### src/rtl/v_hier_sched_if.sv
// Bus between v_hier_sched and its four requesters plus the shared lane datapath.
// slave  : the scheduler's side (consumes requests and lane result, drives grant/operand/response).
// master : the surrounding environment (requesters and lane datapath).
interface v_hier_sched_if;
  logic [3:0]  req;
  logic [15:0] req_avec;
  logic [3:0]  gnt;
  logic [3:0]  avec;
  logic        avec_vld;
  logic [3:0]  qvec;
  logic [3:0]  resp_q;
  logic        resp_vld;
  logic        busy;

  modport slave (
    input  req, req_avec, qvec,
    output gnt, avec, avec_vld, resp_q, resp_vld, busy
  );

  modport master (
    output req, req_avec, qvec,
    input  gnt, avec, avec_vld, resp_q, resp_vld, busy
  );
endinterface

### src/rtl/v_hier_sched.sv
// v_hier_sched: round-robin scheduler sharing one lane datapath among four
// requesters. IDLE arbitrates, GRANT drives the winner's operand to the lane,
// RELEASE inserts one dead cycle before the next arbitration. The lane result
// comes back through a fixed one-cycle response register.
// Optional feature: define V_HIER_SCHED_TIMEOUT_EN to force a release after
// MAX_HOLD consecutive GRANT cycles.
module v_hier_sched #(
  parameter int unsigned MAX_HOLD = 8
) (
  input logic           clk,
  input logic           reset_l,
  v_hier_sched_if.slave bus
);

  typedef enum logic [1:0] {
    S_IDLE    = 2'd0,
    S_GRANT   = 2'd1,
    S_RELEASE = 2'd2
  } state_t;

  localparam logic [7:0] HOLD_LAST = 8'(MAX_HOLD - 1);
`ifdef V_HIER_SCHED_TIMEOUT_EN
  localparam bit TIMEOUT_EN = 1'b1;
`else
  localparam bit TIMEOUT_EN = 1'b0;
`endif

  state_t      r_state;
  state_t      w_next;
  logic [3:0]  r_gnt;
  logic [1:0]  r_last_winner;
  logic [7:0]  r_hold_cnt;
  logic [3:0]  r_resp_q_p1;
  logic        r_resp_vld_p1;

  logic [1:0]  w_winner;
  logic        w_any_req;
  logic        w_timeout;
  logic        w_release;
  logic [3:0]  w_avec;
  logic        w_avec_vld;
  logic        w_busy;

  // Round-robin search: the requester right after last_winner has top priority,
  // last_winner itself has the lowest; 2-bit index arithmetic wraps 3 -> 0.
  always_comb begin
    w_winner  = r_last_winner;
    w_any_req = |bus.req;
    for (int k = 4; k >= 1; k--) begin
      if (bus.req[r_last_winner + 2'(k)]) begin
        w_winner = r_last_winner + 2'(k);
      end
    end
  end

  // A grant ends when its owner drops req, or when the hold limit is reached.
  always_comb begin
    w_timeout = TIMEOUT_EN && (r_hold_cnt == HOLD_LAST);
    w_release = !bus.req[r_last_winner] || w_timeout;
  end

  // State register.
  always_ff @(posedge clk or negedge reset_l) begin
    if (!reset_l) begin
      r_state <= S_IDLE;
    end else begin
      r_state <= w_next;
    end
  end

  // Next-state logic; requests seen in RELEASE wait for IDLE.
  always_comb begin
    w_next = r_state;
    case (r_state)
      S_IDLE:    if (w_any_req) w_next = S_GRANT;
      S_GRANT:   if (w_release) w_next = S_RELEASE;
      S_RELEASE: w_next = S_IDLE;
      default:   w_next = S_IDLE;
    endcase
  end

  // Output logic: operand lane is driven only while a grant is active.
  always_comb begin
    w_avec     = 4'h0;
    w_avec_vld = 1'b0;
    w_busy     = (r_state != S_IDLE);
    if (r_state == S_GRANT) begin
      w_avec     = bus.req_avec[{r_last_winner, 2'b00} +: 4];
      w_avec_vld = 1'b1;
    end
  end

  // Grant, winner memory and hold counter; gnt is registered alongside the state.
  always_ff @(posedge clk or negedge reset_l) begin
    if (!reset_l) begin
      r_gnt         <= 4'h0;
      r_last_winner <= 2'd3;
      r_hold_cnt    <= 8'h00;
    end else begin
      case (r_state)
        S_IDLE: begin
          if (w_any_req) begin
            r_gnt         <= 4'b0001 << w_winner;
            r_last_winner <= w_winner;
            r_hold_cnt    <= 8'h00;
          end
        end
        S_GRANT: begin
          r_hold_cnt <= r_hold_cnt + 8'h01;
          if (w_release) r_gnt <= 4'h0;
        end
        default: r_gnt <= 4'h0;
      endcase
    end
  end

  // ---- stage p0 -> p1: lane result captured one cycle after the operand ----
  always_ff @(posedge clk or negedge reset_l) begin
    if (!reset_l) begin
      r_resp_q_p1   <= 4'h0;
      r_resp_vld_p1 <= 1'b0;
    end else begin
      r_resp_q_p1   <= bus.qvec;
      r_resp_vld_p1 <= w_avec_vld;
    end
  end

  assign bus.gnt      = r_gnt;
  assign bus.avec     = w_avec;
  assign bus.avec_vld = w_avec_vld;
  assign bus.resp_q   = r_resp_q_p1;
  assign bus.resp_vld = r_resp_vld_p1;
  assign bus.busy     = w_busy;

endmodule

### src/flat_wrapper.sv
// flat-port wrapper written by rule: the top's interface ports become plain ports
module v_hier_sched_flat 
#(
  parameter int unsigned MAX_HOLD = 8
)
  (clk, reset_l, bus_req, bus_req_avec, bus_qvec, bus_gnt, bus_avec, bus_avec_vld, bus_resp_q, bus_resp_vld, bus_busy);
  v_hier_sched_if bus_i ();
  input logic clk;
  input logic reset_l;
  input wire logic [$bits(bus_i.req)-1:0] bus_req;
  input wire logic [$bits(bus_i.req_avec)-1:0] bus_req_avec;
  input wire logic [$bits(bus_i.qvec)-1:0] bus_qvec;
  output wire logic [$bits(bus_i.gnt)-1:0] bus_gnt;
  output wire logic [$bits(bus_i.avec)-1:0] bus_avec;
  output wire logic [$bits(bus_i.avec_vld)-1:0] bus_avec_vld;
  output wire logic [$bits(bus_i.resp_q)-1:0] bus_resp_q;
  output wire logic [$bits(bus_i.resp_vld)-1:0] bus_resp_vld;
  output wire logic [$bits(bus_i.busy)-1:0] bus_busy;
  assign bus_i.req = bus_req;
  assign bus_i.req_avec = bus_req_avec;
  assign bus_i.qvec = bus_qvec;
  assign bus_gnt = bus_i.gnt;
  assign bus_avec = bus_i.avec;
  assign bus_avec_vld = bus_i.avec_vld;
  assign bus_resp_q = bus_i.resp_q;
  assign bus_resp_vld = bus_i.resp_vld;
  assign bus_busy = bus_i.busy;
  v_hier_sched #(.MAX_HOLD(MAX_HOLD)) u_core (.clk(clk), .reset_l(reset_l), .bus(bus_i));
endmodule
### config.mk
export PLATFORM = asap7
export DESIGN_NAME = v_hier_sched_flat
export DESIGN_NICKNAME = d
export VERILOG_FILES = /design/src/rtl/v_hier_sched_if.sv /design/src/rtl/v_hier_sched.sv /design/src/flat_wrapper.sv
export SDC_FILE = /design/constraint.sdc
export NUM_CORES = 1
export LEC_CHECK = 0
export BUFFER_PORTS_ARGS = -buffer_cell BUFx2_ASAP7_75t_R
export CAP_MARGIN = 25
export CORE_MARGIN = 1
export CORE_UTILIZATION = 52
export CORNER = WC
export DETAILED_ROUTE_END_ITERATION = 10
export GPL_TIMING_DRIVEN = 0
export PLACE_DENSITY = 0.85
export SYNTH_ARGS = -nofsm -noshare
export SYNTH_HDL_FRONTEND = slang
export SYNTH_SLANG_ARGS = --single-unit
### constraint.sdc
# times in ps, capacitances in fF
create_clock -name clk -period 1074 [get_ports clk]
set_clock_uncertainty 10 [all_clocks]
set_input_delay 322.2 -clock clk [delete_from_list [all_inputs] [get_ports clk]]
set_output_delay 322.2 -clock clk [all_outputs]
set_load 5 [all_outputs]
After elaboration in Yosys (flattened, before gate mapping)
Cells that the tools add are included.

Register bits after elaboration: 13. Output and inout port bits: 15. Logic and storage cells: 41.

$add $sub $neg: 3. Magnitude comparators: 4. Equal/unequal tests: 3. Shift operators: 2. Mux-type cells: 19. Reductions and logical operators: 5.

Operator list (count): 16-bit by 5-bit variable part select with 4-bit output (1); 2-bit by 3-bit < comparator with 1-bit output, second input constant (4); 4-bit 2-to-1 mux (3); 2-bit 2-to-1 mux (5); 1-bit binary-select mux with 2-bit select (4); 4-bit case mux with 2 select lines (1); 1-bit 2-to-1 mux (5); 2-bit adder, second input constant (2); 2-bit case mux with 2 select lines (1); 2-bit AND reduction (2); 4-bit OR reduction (1); 1-bit by 2-bit << shifter with 4-bit output, first input constant (1); 2-bit by 1-bit adder with 2-bit output, second input constant (1); 2-bit by 1-bit == test with 1-bit output, second input constant (1); 2-bit zero test (1); 2-bit by 1-bit != test with 1-bit output, second input constant (1); 2-bit != test, second input constant (1); 2-bit nonzero test (1).

Longest topological paths before layout
Gate-level depths: netlist of run 1.

Word-level depth: 9. Gate-level depth with buffers: 7.

Worst setup path before layout of run 1
OpenSTA, ideal clock, no wires.

Kind: input-to-output. Start point: input port bus_req_avec[8]. End point: output port bus_avec[0]. Arrival time: 505.1 ps. Data required time: 741.8 ps. Path slack: 236.7 ps. Stages on the path: 5. Cells stage by stage: AND2x2 AO21x1 OR2x2 OA211x2 BUFx2.

Cells in the longest elaborated chain, start to end: 2.

Ends and longest elaborated chain: start, declared (line flat_wrapper.sv:11) `input wire logic [$bits(bus_i.req_avec)-1:0] bus_req_avec;`; 16-bit by 5-bit variable part select with 4-bit output (line v_hier_sched.sv:88) `w_avec = bus.req_avec[{r_last_winner, 2'b00} +: 4];`; 4-bit 2-to-1 mux (line v_hier_sched.sv:87) `if (r_state == S_GRANT) begin`; end, declared (line flat_wrapper.sv:14) `output wire logic [$bits(bus_i.avec)-1:0] bus_avec;`.

Every way passes these cells.

Worst setup path in the final report of run 1
Start point: input port bus_req_avec[9]. End point: output port bus_avec[1].

The elaborated chain is that of the path after synthesis.

==> flow_metrics.tcl, run 1 <==
set metrics [dict create \
    run_status "completed" \
    final_layout_size_suffix_gt1_frac 0.520 \
    wl_per_cell_um 1.37 \
    relSlewSlack 0.712 \
    port-buffer-count 40 \
    dpl-instance-area_um2 16.7 \
    grt_pass1_vias 1041 \
    ys_seq_elements 13 \
    combPwrFrac 0.688 \
    netlist_instances 92 \
    hpwlAfterDp_um 214 \
    grt_max_degree 14 \
    layout.cells.non_filler 182 \
    postCtsSetupRepairBufs 0 \
    fmax_ghz 1.12 \
    period_share 0.834 \
    leakage_nw 173 \
    vias_per_cell 5.51 \
    track_usage 0.0662 \
    crit_chain "BUFx2 > AND2x2 > AO21x1 > OR2x2 > OA211x2 > BUFx2 > BUFx2" \
    intPower_mw 0.0455 \
    setup_ws_ps 179 \
    vias 1002 \
    antenna_left 0 \
    numCtsBuffers 3 \
    rsz0062_at_grt "no" \
    cp_slowest_cell "OA211x2" \
    fin_tns_setup_ps 0 \
    crit_path_end_kind "output pin" \
    die-width_um 6.85 \
    yosysUniqueCellTypes 22 \
    synth-main-ff-cell "DFFASRHQNx1" \
    critPathTopFamily "buffers and inverters" \
    n_antenna_cell 0 \
    die_h_um 6.85 \
    async_flop_share 1.00 \
    cp_num_buf_inv 3 \
    design.die.area_um2 46.9 \
    totalWireLength_um 250 \
    dr.pass1.iters 2 \
    start_util 0.555 \
    cts.sinks 13 \
    cts_buffer_depth 2 \
    ys_seq_area_frac 0.403 \
    final_nets 175 \
    pre_cts_ws_ps 178 \
    core_area_um2 22.1 \
    critPathMaxStageDelay_ps 52 \
    p_switching_mw 0.0357 \
    critPathLaunchType "primary input" \
    syn_avg_cell_area_um2 0.133 \
    design_area_um2 17.0 \
    peakVddDrop_v 0.00191 \
    clockRootBuffer "BUFx2" \
    setup_viol 0 \
    cts_resized 0 \
    p_clk_frac 0.077 \
    hold_ws_ps 72.8 \
    reg2reg_setup_slack_ps 670 \
    postCtsHoldBufs 0 \
    maxCapViolCount 0 \
    final-hold-violation-count 0 \
    fin_util 0.769 \
    first_iter_violations 36 \
    worst_slew_pin_slew_ps 92.3 \
    switching_share 0.438 \
    period_needed_ps 895 \
    grt_pass1_wl_um 414 \
    yosys_warnings 1 \
    io-pin-count 41 \
    power_mw 0.0814 \
    overflow 0 \
    worst_hold_path_type "reg2reg" \
    ctsHtreeMaxLevel 1 \
    gp_congestion 0.490 \
    worstSetupPathType "in2out" \
    cp_max_fo 1 \
    path_clk_slew_ps 35 \
    powerDensity_nw_per_um2 4800 \
    synth_area_um2 12.2 \
    drc 0 \
    cts_tree "built" \
    arrival_ps 563 \
    drv_slew 0 \
    dp_cells 178 \
    num_rows 17 \
    sequentialPowerShare 0.235 \
    path_common_cell "BUFx2" \
    syn2layout_area_growth_pct 38.6 \
    worstPathRequired_ps 742 \
    clock_latency_ps 59 \
]
[registers in the layout, summed over array words and instances (netlist names)]
register,flops
u_core.bus.resp_vld,1
u_core.bus.resp_q,4
u_core.bus.gnt,4
u_core.r_state,2
u_core.r_last_winner,2
[worst register-to-register path: stages (launching register included)]
cell         delay, ps
DFFASRHQNx1         97
BUFx6f              41
BUFx12f             33
OA211x2             48
OR4x1               72
OA21x2              47
OAI22x1             26
[routing by layer]
metal  GRT usage  vias to the layer above  wire length, um
M2         0.123                      504               80
M4        0.0154                       28               20
M6             0                        0                0
M3         0.137                       71              122
M7             0                        -                0
M5        0.0490                        0               26
M1             -                      399                -
[cell usage after synthesis (2+ instances only)]
cell | instances | area share
OAI21x1 | 3 | 0.029
DFFASRHQNx1 | 13 | 0.40
BUFx2 | 4 | 0.024
AO21x1 | 10 | 0.072
NAND2x1 | 8 | 0.057
OR2x2 | 5 | 0.036
INVx1 | 13 | 0.046
OA21x2 | 4 | 0.033
AND2x2 | 9 | 0.064
OR4x1 | 2 | 0.017
OAI22x1 | 4 | 0.048
OA211x2 | 7 | 0.067
[final timing paths]
kind                                    startpoint                      end  depth (start not counted)
setup reg to reg           u_core.r_last_winner[0]        u_core.bus.gnt[0]                          6
max in group asynchronous                  reset_l  u_core.r_last_winner[1]                          1
setup / recovery                   bus_req_avec[9]              bus_avec[1]                          7
hold reg to reg                  u_core.bus.gnt[2]        u_core.bus.gnt[2]                          1
min in group asynchronous                  reset_l     u_core.bus.resp_q[2]                          1
hold / removal                   u_core.bus.gnt[2]        u_core.bus.gnt[2]                          1
[layout by cell type (no fill, tap or decap)]
cell type	count
OR4x1	2
OR3x1	1
BUFx6f	1
NOR2x1	1
OR2x2	5
BUFx12f	1
BUFx2	48
INVx1	13
OAI21x1	3
AND2x2	9
OA21x2	4
AO21x1	10
DFFASRHQNx1	13
NAND2x1	8
BUFx12	1
OAI22x1	4
NAND3x1	1
OA211x2	7
AND3x1	1
INVx2	1
AOI21x1	1
TIEHIx1	13
[power groups by stage]
stage / Clock, mW / Sequential [mW] / Combinational, mW
after floorplan: 0 / 0.0190 / 0.0457
after detailed placement: 0 / 0.0194 / 0.0562
after global routing: 0.00662 / 0.0194 / 0.0583
final: 0.00630 / 0.0191 / 0.0560
after CTS: 0.00643 / 0.0192 / 0.0562
after global placement: 0 / 0.0193 / 0.0552
[layout make-up]
class,count,area [um2]
Buffer,7,0.933
Clock buffer,4,0.292
Fill cell,118,5.10
Inverter,14,0.627
Multi-Input combinational cell,57,5.70
Sequential cell,13,4.93
Tap cell,34,0.991
Tie cell,13,0.569
Timing Repair Buffer,40,2.92
[cells by family (layout without fill, tap and decap cells)]
| logic type | Yosys count | count (layout) | synth area share |
|---|---|---|---|
| simple gates | 28 | 28 | 0.209 |
| flops | 13 | 13 | 0.403 |
| compound gates | 29 | 29 | 0.257 |
| buf+inv | 21 | 65 | 0.128 |
| other cells | 1 | 13 | 0.00358 |
No activity file was read; power rests on OpenSTA's default activity.
==> inputs of run 2 (changes only) <==
Settings changed: CORE_UTILIZATION 52 to 43, PLACE_DENSITY 0.85 to 0.76.
Clock period 1074 ps to 785 ps, I/O delays scaled along.
==> run 2 against run 1 <==
Flip-flop and latch count did not move. Via count fell by 2.6%. Register-to-register slack got worse by 290 ps. Die area rose by 15%. Worst setup slack got worse by 120 ps. Clock power rose by 39%. Global-route usage fell by 0.77 points. Final area rose by 0.69%. Critical path depth did not move.
==> flow_metrics.tcl, run 2 (synthesized netlist as in run 1, its figures left out) <==
set metrics [dict create \
    run_status "completed" \
    postCtsHoldBufs 0 \
    num_rows 19 \
    totalWireLength_um 232 \
    wl_per_cell_um 1.25 \
    ctsHtreeMaxLevel 1 \
    grt_max_degree 14 \
    grt_pass1_wl_um 392 \
    critPathMaxStageDelay_ps 51 \
    core_area_um2 27.1 \
    n_antenna_cell 0 \
    critPathTopFamily "buffers and inverters" \
    path_clk_slew_ps 35 \
    period_needed_ps 722 \
    wl_m4_um 26 \
    postCtsSetupRepairBufs 0 \
    io-pin-count 41 \
    final_layout_size_suffix_gt1_frac 0.520 \
    worstSetupPathType "in2out" \
    dp_cells 182 \
    dpl-instance-area_um2 16.8 \
    first_iter_violations 27 \
    cts_buffer_depth 2 \
    port-buffer-count 40 \
    track_usage 0.0585 \
    wl_m3_um 108 \
    cts.sinks 13 \
    rsz0062_at_grt "no" \
    overflow 0 \
    setup_viol 0 \
    final_nets 175 \
    powerDensity_nw_per_um2 6480 \
    maxCapViolCount 0 \
    vias_per_cell 5.25 \
    critPathLaunchType "primary input" \
    period_share 0.920 \
    design.die.area_um2 53.8 \
    fmax_ghz 1.39 \
    final_common_cell "BUFx2" \
    path_common_cell "BUFx2" \
    gp_congestion 0.483 \
    drv_slew 0 \
    crit_chain "BUFx2 > AND2x2 > AO21x1 > OR2x2 > OA211x2 > BUFx2 > BUFx2" \
    numCtsBuffers 3 \
    final-hold-violation-count 0 \
    dr.pass1.iters 2 \
    clockRootBuffer "BUFx2" \
    grt_pass1_vias 1045 \
    relSlewSlack 0.718 \
    die_h_um 7.33 \
    clock_latency_ps 61 \
    die-width_um 7.33 \
    worstPathRequired_ps 540 \
    worst_slew_pin_slew_ps 90.2 \
    worst_hold_path_type "reg2reg" \
    power_mw 0.111 \
    arrival_ps 476 \
    peakVddDrop_v 0.00315 \
    design_area_um2 17.1 \
    start_util 0.451 \
    drc 0 \
    cp_num_buf_inv 3 \
    vias 976 \
    layout.cells.non_filler 186 \
    cp_max_fo 1 \
    hpwlAfterDp_um 199 \
    cp_slowest_cell "OA211x2" \
    cts_tree "built" \
    m2_length_um 66 \
    mostFrequentLayoutCells "BUFx2, INVx1, DFFASRHQNx1, TIEHIx1, AO21x1" \
    cts_resized 0 \
    crit_path_end_kind "output pin" \
    syn2layout_area_growth_pct 39.6 \
    fin_tns_setup_ps 0 \
    antenna_left 0 \
    leakage_nw 173 \
]
[run 2: cell counts in the layout (fill, tap and decap cells not counted)]
No cell type changed its count.
[run 2: path summary, 6_finish.rpt]
kind                                         start                      end  slack (ps)  cells after the start
min reg2reg                      u_core.bus.gnt[2]        u_core.bus.gnt[2]          74                      1
max                                bus_req_avec[8]              bus_avec[0]          63                      7
min                              u_core.bus.gnt[2]        u_core.bus.gnt[2]          74                      1
max reg2reg                u_core.r_last_winner[0]        u_core.bus.gnt[0]         383                      6
max in group asynchronous                  reset_l  u_core.r_last_winner[0]         545                      1
min in group asynchronous                  reset_l     u_core.bus.resp_q[1]         164                      1
[run 2: per-layer routing]
layer,part of all wire,track usage,vias to the layer above
M1,-,-,399
M2,0.28,0.107,485
M3,0.47,0.113,61
M4,0.11,0.0177,31
M5,0.13,0.0535,0
M6,0,0,0
M7,0,0,-
[run 2: final cells by class]
class	instances	area, um2
inverter	14	0.627
timing repair buffer	40	2.92
buffer	7	0.933
sequential	13	4.93
multi-input combinational	57	5.70
fill	147	10.1
tap	38	1.11
clock buffer	4	0.292
tie	13	0.569
[run 2: power breakdown]
| part | total, mW | leakage (nW) | internal [mW] | switching (mW) |
|---|---|---|---|---|
| combinational | 0.0758 | 140 | 0.0366 | 0.0391 |
| clock | 0.00877 | 3.77 | 0.00401 | 0.00475 |
| sequential | 0.0261 | 30.1 | 0.0217 | 0.00442 |
[run 2: through the flow]
step	utilization	setup WS, ps	hold slack [ps]
after floorplan	-	121	69.9
after global placement	0.618	65.3	73.8
after detailed placement	0.618	62.9	74.5
after CTS	0.629	62.5	74.2
after global routing	0.629	58.9	75.5
final	0.629	63.1	73.6
[run 2: worst reg2reg max path, stage delays in order (launching register included)]
cell         delay, ps
DFFASRHQNx1         96
BUFx6f              40
BUFx12f             33
OA211x2             48
OR4x1               71
OA21x2              46
OAI22x1             26
==> inputs of run 3 (changes only) <==
Settings changed: PLACE_DENSITY 0.76 to 0.86.
==> run 3 against run 2 <==
Sequential power about the same. Hold slack worse by 1.6 ps. Critical path depth unchanged.
==> flow_metrics.tcl, run 3 (synthesized netlist as in run 1, its figures left out) <==
set metrics [dict create \
    cts.sinks 13 \
    peakVddDrop_v 0.00280 \
    postCtsHoldBufs 0 \
    leakage_nw 173 \
    totalWireLength_um 248 \
    fin_tns_setup_ps 0 \
    holdPathEnd "u_core.bus.gnt[3]" \
    hold_ws_ps 72.1 \
    num_rows 19 \
    worstRegToRegCells 6 \
    intPower_mw 0.0623 \
    final_nets 175 \
    fmax_ghz 1.39 \
    syn2layout_area_growth_pct 39.6 \
    core_area_um2 27.1 \
    critPathLaunchType "primary input" \
    final-hold-violation-count 0 \
    n_antenna_cell 0 \
    wl_m3_um 116 \
    clock_latency_ps 59 \
    run_status "completed" \
    worstPathRequired_ps 540 \
    drv_slew 0 \
    grt_pass1_wl_um 413 \
    p_clk_frac 0.078 \
    drc 0 \
    dr.pass1.iters 2 \
    fillCellCount 151 \
    postCtsSetupRepairBufs 0 \
    hpwlAfterDp_um 208 \
    cts_buffer_depth 2 \
    crit_chain "BUFx2 > AND2x2 > AO21x1 > OR2x2 > OA211x2 > BUFx2 > BUFx2" \
    numCtsBuffers 3 \
    switching_share 0.438 \
    cts_tree "built" \
    powerDensity_nw_per_um2 6510 \
    path_common_cell "BUFx2" \
    critPathMaxStageDelay_ps 51 \
    vias_per_cell 5.38 \
    grt_pass1_vias 1014 \
    period_needed_ps 721 \
    worst_hold_path_type "reg2reg" \
    wl_per_cell_um 1.33 \
    ctsHtreeMaxLevel 1 \
    start_util 0.451 \
    maxCapViolCount 0 \
    final_layout_size_suffix_gt1_frac 0.520 \
    final_common_cell "BUFx2" \
    die-width_um 7.33 \
    hold_path_depth 1 \
    vias 1001 \
    worstSetupPathType "in2out" \
    antenna_left 0 \
    worst_slew_pin_slew_ps 90.6 \
    io-pin-count 41 \
    reg2reg_setup_slack_ps 383 \
    cp_slowest_cell "OA211x2" \
    period_share 0.918 \
    combPwrFrac 0.687 \
    path_clk_slew_ps 35 \
    gp_congestion 0.500 \
    cp_max_fo 1 \
    fin_util 0.629 \
    critPathTopFamily "buffers and inverters" \
    worstReg2RegStart "u_core.r_last_winner[0]" \
    p_switching_mw 0.0487 \
    clockRootBuffer "BUFx2" \
    arrival_ps 475 \
    die_h_um 7.33 \
    wl_m4_um 27 \
    rsz0062_at_grt "no" \
    track_usage 0.0610 \
    design.die.area_um2 53.8 \
    crit_path_end_kind "output pin" \
    setup_viol 0 \
    overflow 0 \
    cts_resized 0 \
    mostFrequentLayoutCells "BUFx2, INVx1, DFFASRHQNx1, TIEHIx1, AO21x1" \
    first_iter_violations 24 \
    cp_num_buf_inv 3 \
    sequentialPowerShare 0.234 \
    m2_length_um 83 \
    hp-start "u_core.bus.gnt[3]" \
    timing.rr.end "u_core.bus.gnt[1]" \
    port-buffer-count 40 \
    grt_max_degree 14 \
    relSlewSlack 0.717 \
]
## run 3: cell counts in the layout (fill, tap and decap cells not counted)
Identical to the previous run, type by type.
## run 3: per-layer routing
metal	part of all wire	track usage
M7	0	0
M6	0	0
M5	0.085	0.0329
M4	0.11	0.0266
M3	0.47	0.119
M2	0.33	0.123
## run 3: how the worst max path moves through the flow
stage,from,end,slack [ps],depth (start not counted)
2_1_floorplan,bus_req_avec[8],bus_avec[0],121,5
3_3_place_gp,bus_req_avec[8],bus_avec[0],66,7
3_5_place_dp,bus_req_avec[9],bus_avec[1],64,7
4_1_cts,bus_req_avec[9],bus_avec[1],64,7
5_1_grt,bus_req_avec[10],bus_avec[2],57,7
6_report,bus_req_avec[9],bus_avec[1],64,7
## run 3: cell type report
class	instances	area (um2)	area share
clock buffers	4	0.292	0.0171
flip-flops and latches	13	4.93	0.289
plain buffers	7	0.933	0.0547
multi-input cells	57	5.70	0.334
tie cells	13	0.569	0.0333
well taps	38	1.11	0.0649
inverters	14	0.627	0.0367
repair buffers	40	2.92	0.171
## run 3: metrics by stage
| step | instances | power [mW] | worst slack [ps] | area [um2] |
|---|---|---|---|---|
| floorplan | 104 | 0.0885 | 121 | 12.8 |
| global placement | 182 | 0.102 | 66.1 | 16.8 |
| detailed placement | 182 | 0.103 | 63.8 | 16.8 |
| CTS | 186 | 0.112 | 63.8 | 17.1 |
| global route | 186 | 0.115 | 57.3 | 17.1 |
| finish | 186 | 0.111 | 64.0 | 17.1 |
## run 3: power groups by stage
stage	registers [mW]	clock network [mW]	logic (mW)
floorplan	0.0260	0	0.0625
global placement	0.0264	0	0.0757
detailed placement	0.0264	0	0.0765
CTS	0.0261	0.00896	0.0766
global route	0.0264	0.00942	0.0797
finish	0.0261	0.00868	0.0764
